===== src/rtl/sev_seg_pkg.sv =====
// Shared definitions for the seven-segment display path: digit width,
// converter FSM states and decimal range helpers.
package sev_seg_pkg;

    localparam int DIGIT_W = 4;
    localparam logic [DIGIT_W-1:0] BCD_NINE = 4'h9;

    typedef enum logic {
        IDLE,
        CONVERT
    } conv_state_t;

    // Largest value representable in `digits` decimal digits (10^digits - 1).
    function automatic logic [63:0] max_dec(input int digits);
        logic [63:0] r;
        r = 64'd1;
        for (int i = 0; i < digits; i++) begin
            r = r * 64'd10;
        end
        return r - 64'd1;
    endfunction

endpackage


===== src/rtl/bcd_digit_adj.sv =====
// Double-dabble digit correction: add 3 to a BCD digit of 5 or more so the
// following left shift carries correctly into the next decimal digit.
module bcd_digit_adj
    import sev_seg_pkg::*;
(
    input  logic [DIGIT_W-1:0] digit_i,
    output logic [DIGIT_W-1:0] digit_o
);

    assign digit_o = (digit_i >= 4'd5) ? digit_i + 4'd3 : digit_i;

endmodule


===== src/rtl/bin_to_bcd_converter.sv =====
// Iterative shift-and-add-3 binary to BCD converter, one input bit per clock.
// Out-of-range inputs saturate the result to all nines and flag overflow.
module bin_to_bcd_converter
    import sev_seg_pkg::*;
#(
    parameter int BIN_W  = 20,
    parameter int DIGITS = 6
) (
    input  logic                    clk,
    input  logic                    reset_n,
    input  logic                    start,
    input  logic [BIN_W-1:0]        bin_in,
    output logic                    ready,
    output logic                    valid,
    output logic [DIGIT_W*DIGITS-1:0] bcd_out,
    output logic                    overflow
);

    localparam int SCR_W = DIGIT_W * DIGITS;
    localparam int CNT_W = $clog2(BIN_W + 1);
    localparam logic [63:0] MAX_VAL = max_dec(DIGITS);

    conv_state_t        state_q, state_d;
    logic [CNT_W-1:0]   cnt_q;
    logic [BIN_W-1:0]   shift_q, shift_d;
    logic [SCR_W-1:0]   scratch_q, scratch_d;
    logic [SCR_W-1:0]   adj;
    logic [SCR_W-1:0]   bcd_q;
    logic               ovf_q;
    logic               overflow_q;
    logic               valid_q;
    logic               in_ovf;
    logic               last_iter;
    logic               unused_msb;

    genvar g;
    generate
        for (g = 0; g < DIGITS; g++) begin : g_adj
            bcd_digit_adj u_adj (
                .digit_i (scratch_q[g*DIGIT_W +: DIGIT_W]),
                .digit_o (adj[g*DIGIT_W +: DIGIT_W])
            );
        end
    endgenerate

    // Correct all digits, then shift {scratch, shift} left by one; the scratch
    // MSB falls off (it only matters for out-of-range inputs, which saturate).
    assign {unused_msb, scratch_d} = {adj, shift_q[BIN_W-1]};
    assign shift_d   = shift_q << 1;
    assign in_ovf    = 64'(bin_in) > MAX_VAL;
    assign last_iter = (state_q == CONVERT) && (cnt_q == CNT_W'(1));

    // FSM state register
    always_ff @(posedge clk) begin
        if (!reset_n) state_q <= IDLE;
        else          state_q <= state_d;
    end

    // FSM next state
    always_comb begin
        state_d = state_q;
        case (state_q)
            IDLE:    if (start)     state_d = CONVERT;
            CONVERT: if (last_iter) state_d = IDLE;
            default:                state_d = IDLE;
        endcase
    end

    // FSM outputs
    always_comb begin
        ready    = (state_q == IDLE);
        valid    = valid_q;
        bcd_out  = bcd_q;
        overflow = overflow_q;
    end

    // Datapath and result registers; results only move on a completion edge.
    always_ff @(posedge clk) begin
        if (!reset_n) begin
            cnt_q      <= '0;
            shift_q    <= '0;
            scratch_q  <= '0;
            ovf_q      <= 1'b0;
            bcd_q      <= '0;
            overflow_q <= 1'b0;
            valid_q    <= 1'b0;
        end else begin
            valid_q <= 1'b0;
            case (state_q)
                IDLE: begin
                    if (start) begin
                        shift_q   <= bin_in;
                        scratch_q <= '0;
                        cnt_q     <= CNT_W'(BIN_W);
                        ovf_q     <= in_ovf;
                    end
                end
                CONVERT: begin
                    scratch_q <= scratch_d;
                    shift_q   <= shift_d;
                    cnt_q     <= cnt_q - CNT_W'(1);
                    if (last_iter) begin
                        bcd_q      <= ovf_q ? {DIGITS{BCD_NINE}} : scratch_d;
                        overflow_q <= ovf_q;
                        valid_q    <= 1'b1;
                    end
                end
                default: ;
            endcase
        end
    end

endmodule


===== config.mk =====
export PLATFORM = asap7
export DESIGN_NAME = bin_to_bcd_converter
export DESIGN_NICKNAME = d
export VERILOG_FILES = /design/src/rtl/sev_seg_pkg.sv /design/src/rtl/bcd_digit_adj.sv /design/src/rtl/bin_to_bcd_converter.sv
export SDC_FILE = /design/constraint.sdc
export NUM_CORES = 1
export LEC_CHECK = 0
export ABC_AREA = 0
export BUFFER_PORTS_ARGS = -buffer_cell BUFx3_ASAP7_75t_R
export CORE_ASPECT_RATIO = 0.8
export CORE_MARGIN = 1
export CORE_UTILIZATION = 50
export CORNER = WC
export CTS_BUF_LIST = BUFx4_ASAP7_75t_R
export CTS_CLUSTER_SIZE = 25
export DETAILED_ROUTE_END_ITERATION = 6
export PLACE_DENSITY = 0.77
export SLEW_MARGIN = 20
export SYNTH_ARGS = -nofsm -noshare
export SYNTH_HDL_FRONTEND = slang
export SYNTH_SLANG_ARGS = --single-unit
export TNS_END_PERCENT = 1

===== constraint.sdc =====
# times in ps, capacitances in fF
create_clock -name clk -period 460 [get_ports clk]
set_input_delay 23 -clock clk [delete_from_list [all_inputs] [get_ports clk]]
set_output_delay 23 -clock clk [all_outputs]
set_load 2 [all_outputs]

==> run summary, run 1 <==
PWR
----------------------------------------------------------------------------------------
Sw frac                                                                            26.8%
Cell internal power dissipation                                                   218 µW
Power, Total                                                                      298 µW
Static leakage                                                                    771 nW
Share of total power in sequential cells                                           56.1%
Clk pwr share                                                                      30.5%
Sw power                                                                         79.8 µW
Total power divided by cell area                                             4840 nW/µm²
Maximum VDD drop                                                               0.00132 V
Relative contribution of combinational cells to total power                        13.4%

CLOCK NETWORK
----------------------------------------------------------------------------------------
Post-cts repair resize count                                                           0
Maximum clock insertion buffer count                                                   2
Clock-pin slew on the worst setup and hold paths                                   39 ps
Max H-tree Level                                                                       3
CTS Sinks                                                                             77
Count of hold-fix buffers inserted at cts                                             22
Post-CTS Setup Inserts                                                                 0
Clock insertion delay at the later pin of the skew report                          94 ps
CTS tree                                                                            done
Number of buffers inserted during clock tree synthesis                                 9
Root buf cell                                                               BUFx4_ASAP7_75t_R

DIE
----------------------------------------------------------------------------------------
Die height                                                                       11.5 µm
Number of placement rows                                                              34
Die boundary width                                                               13.9 µm
Die area                                                                         159 µm²
Total core area                                                                  109 µm²
Effective utilization at floorplan                                                 51.8%
Number of top-level design ports                                                      50

STA
----------------------------------------------------------------------------------------
Unrepaired setup endpoints after global routing                                    false
Total count of max-transition violations in the final report                           0
Setup-violating endpoint count in the final report                                     0
Minimum clock period after layout                                                 394 ps
Upper clock frequency limit                                                     2540 MHz
Clock skew                                                                       7.13 ps
Number of failing hold endpoints at the final stage                                    0
Max-slew headroom at the worst pin                                                 28.7%
Period utilization                                                                 85.7%
Actual transition at the worst max-transition pin                                 228 ps
Total negative setup slack                                                          0 ps

DRT
----------------------------------------------------------------------------------------
Routed vias/inst                                                                    7.35
# DRC                                                                                  0
Total detailed-routing wirelength                                                1040 µm
Drt wl/cell                                                                      1.95 µm
DR iter-0 viols                                                                      133
DR vias                                                                            3,927
Number of search-and-repair iterations in the first detailed-routing pass              4
Number of nets with antenna violations after routing                                   0

LOGIC SYNTHESIS
----------------------------------------------------------------------------------------
Synthesized flop and latch total                                                      77
Mean area per synthesized cell                                                 0.129 µm²
Count of warnings emitted by yosys                                                     1
Sequential cell area fraction in the yosys report                                  39.9%
Most instantiated flip-flop cell in the synthesis netlist                   DFFHQNx1_ASAP7_75t_R
Post-Synthesis Cells                                                                 435
Post-synthesis net count                                                             458
Fraction of registers with async set or reset after synthesis                         0%
Summed instance area of the synthesized netlist                                 56.2 µm²
Number of distinct library cells after synthesis                                      31

PLACEMENT
----------------------------------------------------------------------------------------
Gpl congestion                                                                     0.534
PortBufs                                                                              49
Detailed Place HPWL                                                               684 µm

FINISH
----------------------------------------------------------------------------------------
Antenna cell count                                                                     0
Final layout net count                                                               484
Area Growth Syn to Fin                                                             9.41%
Commonest non-fill, non-tap cell in the layout                              DFFHQNx1_ASAP7_75t_R
Fraction of final layout cells sized beyond drive strength 1                       39.1%
Commonest non-fill, non-tap cells in the layout                             DFFHQNx1_ASAP7_75t_R (77), INVx1_ASAP7_75t_R (54), BUFx3_ASAP7_75t_R (50)

WORST SETUP PATH
----------------------------------------------------------------------------------------
Critical-path maximum fanout                                                          38
Crit path kind                                                              flip-flop to flip-flop
Data required time of the critical path                                           531 ps
Startpoint types                                                               flip-flop
Critical Path AT                                                                  465 ps
Capturing element type of the critical path                                    flip-flop

GLOBAL ROUTE
----------------------------------------------------------------------------------------
Gr ovfl total                                                                          0
First-pass GRT wire length                                                       1730 µm
Pin count of the biggest net entering global routing                                  41
Gr usage total                                                                     8.31%
Number of global-route vias before repair                                          3,771

STATUS
----------------------------------------------------------------------------------------
Outcome                                                                        completed

WORST HOLD PATH
----------------------------------------------------------------------------------------
Tightest Hold Check Type                                                    primary input to flip-flop

JOB
----------------------------------------------------------------------------------------
Maxcap violations                                                                      0

-- through the flow --
step / cells / setup slack, ps / cell area (µm²) / hold slack, ps / utilization [%]
finish: 534 / 65.7 / 61.5 / 7.36 / 56.7
global route: 534 / 56.2 / 61.5 / 2.79 / 56.7
CTS: 534 / 70.3 / 61.5 / 4.61 / 56.7
detailed placement: 496 / 69.4 / 58.4 / 77.9 / 53.8
global placement: 496 / 78.0 / 58.4 / 77.0 / 53.8
floorplan: 435 / 93.0 / 56.2 / 64.5 / -
-- Yosys cell counts (10+ instances only) --
library cell,instances,area share [%]
DFFHQNx1_ASAP7_75t_R,77,40
AO21x1_ASAP7_75t_R,23,3.6
OA211x2_ASAP7_75t_R,35,7.3
BUFx2_ASAP7_75t_R,55,7.1
AO32x1_ASAP7_75t_R,28,5.8
AND2x2_ASAP7_75t_R,14,2.2
AOI211x1_ASAP7_75t_R,20,6.2
NOR2x1_ASAP7_75t_R,10,1.6
NAND2x1_ASAP7_75t_R,31,4.8
INVx1_ASAP7_75t_R,56,4.4
OA21x2_ASAP7_75t_R,21,3.8
-- cell families (layout without fill, tap and decap cells) --
family,after synthesis,in the layout,synth area share [%]
DFF,77,77,39.9
xor gates and xnor gates,7,7,2.00
AOI/OAI and AO/OA,144,144,30.7
buffers and inverters,118,149,12.6
and+or+nand+nor,89,89,14.8
-- power groups by stage --
stage / sequential [mW] / combinational [mW] / clock, mW
floorplan: 0.173 / 0.0313 / 0
global placement: 0.173 / 0.0369 / 0
detailed placement: 0.173 / 0.0373 / 0
CTS: 0.167 / 0.0399 / 0.0917
global route: 0.167 / 0.0421 / 0.0962
finish: 0.167 / 0.0399 / 0.0909
-- path summary, 6_finish.rpt --
path | slack [ps] | end | cells after the start | from
worst max-delay path | 66 | scratch_q[2] | 4 | state_q
worst min-delay path | 7 | cnt_q[0] | 2 | reset_n
worst max register to register | 66 | scratch_q[2] | 4 | state_q
worst min register to register | 78 | shift_q[3] | 1 | shift_q[2]
-- critical path, stage by stage (launching register included) --
cell and delay, ps:
DFFHQNx1_ASAP7_75t_R 115, INVx2_ASAP7_75t_R 26, BUFx5_ASAP7_75t_R 74, AND2x2_ASAP7_75t_R 84
AO32x1_ASAP7_75t_R 57
-- sequential cells by signal, indices dropped and copies added (netlist names) --
| name | cells |
|---|---|
| ovf_q | 1 |
| state_q | 1 |
| cnt_q | 5 |
| scratch_q | 24 |
| bcd_out | 24 |
| valid | 1 |
| shift_q | 20 |
| overflow | 1 |
-- cell type report --
cell class	instances	area, µm²
Fill cell	536	47.0
Multi-Input combinational cell	240	26.7
Sequential cell	77	22.5
Timing Repair Buffer	76	6.39
Inverter	57	2.54
Tap cell	68	1.98
Clock buffer	10	1.02
Clock inverter	6	0.467
-- metal layers --
layer  part of all wire [%]  routed length (µm)  vias to the layer above  track usage (%)
M1                        -                   -                     1552                -
M3                       45                 468                      238             15.1
M6                        0                   0                        0                0
M4                      9.4                  98                       50             2.74
M5                      5.0                  52                        0             3.51
M2                       40                 422                     2087             19.6
M7                        0                   0                        -                0
Note: power is estimated with default switching activity, not from simulation.
==> run 2: changes to the inputs <==
PLACE_DENSITY = 0.76   (was 0.77)
SYNTH_HIERARCHICAL = 1   (was not set)
SYNTH_MINIMUM_KEEP_SIZE = 0   (was not set)
==> run summary, run 2 <==
FINISH
----------------------------------------------------------------------------------------
Final layout net count                                                               560
Fill cell count                                                                      594
Commonest non-fill, non-tap cell in the layout                              DFFHQNx1_ASAP7_75t_R
Commonest non-fill, non-tap cells in the layout                             DFFHQNx1_ASAP7_75t_R (76), INVx1_ASAP7_75t_R (64), BUFx3_ASAP7_75t_R (53)
Count of non-filler cells in the finished layout                                     614
Fraction of final layout cells sized beyond drive strength 1                       46.9%
Post-route cell area                                                            66.8 µm²
Final Util                                                                         56.0%
Antenna cell count                                                                     0
Area Growth Syn to Fin                                                             9.91%

CLOCK NETWORK
----------------------------------------------------------------------------------------
Root buf cell                                                               BUFx4_ASAP7_75t_R
Maximum clock insertion buffer count                                                   2
CTS tree                                                                            done
Number of buffers inserted during clock tree synthesis                                 9
Max H-tree Level                                                                       3
Clock-pin slew on the worst setup and hold paths                                   35 ps
Post-cts repair resize count                                                           0
Clock insertion delay at the later pin of the skew report                          94 ps
CTS Sinks                                                                             77

STA
----------------------------------------------------------------------------------------
Minimum clock period after layout                                                 425 ps
Total negative setup slack                                                          0 ps
Period utilization                                                                 92.3%
Max-slew headroom at the worst pin                                                 38.7%
Total count of max-transition violations in the final report                           0
Clock skew                                                                       6.61 ps
Upper clock frequency limit                                                     2350 MHz
Unrepaired setup endpoints after global routing                                    false
Number of failing hold endpoints at the final stage                                    0
Actual transition at the worst max-transition pin                                 196 ps
Setup-violating endpoint count in the final report                                     0

GLOBAL ROUTE
----------------------------------------------------------------------------------------
Gr usage total                                                                     7.89%
Pin count of the biggest net entering global routing                                  57
Number of global-route vias before repair                                          4,009
First-pass GRT wire length                                                       1750 µm
Gr ovfl total                                                                          0

WORST HOLD PATH
----------------------------------------------------------------------------------------
Tightest Hold Check Type                                                    primary input to flip-flop
Hold worst-path end                                                           shift_q[3]
Launch instance of the worst min-delay path                                    bin_in[3]
Hold Path Stages                                                                       5

DRT
----------------------------------------------------------------------------------------
Number of nets with antenna violations after routing                                   0
DR vias                                                                            4,134
Total detailed-routing wirelength                                                1040 µm
# DRC                                                                                  0
DR iter-0 viols                                                                       64
Drt wl/cell                                                                      1.69 µm
Number of search-and-repair iterations in the first detailed-routing pass              2
Routed vias/inst                                                                    6.73

LOGIC SYNTHESIS
----------------------------------------------------------------------------------------
Summed instance area of the synthesized netlist                                 60.8 µm²
Mean area per synthesized cell                                                 0.123 µm²
Post-Synthesis Cells                                                                 494
Post-synthesis net count                                                             517
Count of warnings emitted by yosys                                                    38

WORST SETUP PATH
----------------------------------------------------------------------------------------
Critical-path maximum fanout                                                          24
Source of the worst register-to-register timing path                             state_q
Capturing element type of the critical path                                    flip-flop
Flop-to-flop setup slack                                                           35 ps
R2R cell count                                                                         5
Critical Path AT                                                                  497 ps
Data required time of the critical path                                           533 ps
Startpoint types                                                               flip-flop
Crit path kind                                                              flip-flop to flip-flop
Worst R2R End                                                                 bcd_out[2]

PWR
----------------------------------------------------------------------------------------
Static leakage                                                                    919 nW
Maximum VDD drop                                                               0.00131 V
Total power divided by cell area                                             4400 nW/µm²

PLACEMENT
----------------------------------------------------------------------------------------
Gpl congestion                                                                     0.522
Cell total after placement                                                           579
PortBufs                                                                              49
Total cell area at the placement stage                                          64.0 µm²
Detailed Place HPWL                                                               711 µm

JOB
----------------------------------------------------------------------------------------
Maxcap violations                                                                      0

STATUS
----------------------------------------------------------------------------------------
Outcome                                                                        completed

DIE
----------------------------------------------------------------------------------------
Die height                                                                       11.9 µm
Number of placement rows                                                              36
Die boundary width                                                               14.3 µm
Total core area                                                                  119 µm²
Effective utilization at floorplan                                                 51.0%
Die area                                                                         170 µm²
Number of top-level design ports                                                      50

==> run 2: how the worst max path moves through the flow <==
stage          slack, ps     from           to
3_3_place_gp          46  state_q   bcd_out[2]
4_1_cts               35  state_q  bcd_out[13]
2_1_floorplan         64  state_q  bcd_out[12]
6_report              35  state_q   bcd_out[2]
3_5_place_dp          38  state_q  bcd_out[13]
5_1_grt               21  state_q   bcd_out[1]
==> run 2: repair_timing <==
action	4_1_cts	5_1_grt
setup buffers	0	0
endpoints found under the hold margin	19	1
hold buffers	18	1
==> run 2: per-stage QoR <==
step	setup slack (ps)	power, mW	hold slack, ps
floorplan	64.0	0.206	64.5
global placement	45.8	0.211	84.0
detailed placement	37.9	0.212	85.8
CTS	35.4	0.296	0.522
global route	21.1	0.303	7.51
finish	35.4	0.294	15.2
==> run 2: cell type report <==
cell class | instances | area, µm² | share of cell area (%)
inverters | 71 | 3.21 | 4.80
clock buffers | 10 | 1.02 | 1.53
multi-input cells | 297 | 30.9 | 46.2
flip-flops and latches | 77 | 22.5 | 33.6
well taps | 72 | 2.10 | 3.14
clock inverters | 6 | 0.379 | 0.568
repair buffers | 81 | 6.75 | 10.1
==> run 2: power by group <==
group / switching (mW) / leakage, nW / internal [mW]
Sequential: 0.00414 / 202 / 0.163
Clock: 0.0525 / 21.5 / 0.0337
Combinational: 0.0208 / 696 / 0.0192
==> run 2: routing by layer <==
metal | up-vias | global-route usage [%] | wire, µm
M1 | 1732 | - | -
M4 | 32 | 3.57 | 85
M7 | - | 0 | 0
M2 | 2180 | 16.3 | 409
M5 | 0 | 1.76 | 25
M3 | 190 | 16.7 | 517
M6 | 0 | 0 | 0
==> run 2: worst max-delay path: stages, from the launching register on <==
cell and delay, ps:
DFFHQNx2_ASAP7_75t_R 129, INVx2_ASAP7_75t_R 64, AND4x1_ASAP7_75t_R 65, BUFx3_ASAP7_75t_R 63
AND3x1_ASAP7_75t_R 48, OA21x2_ASAP7_75t_R 32
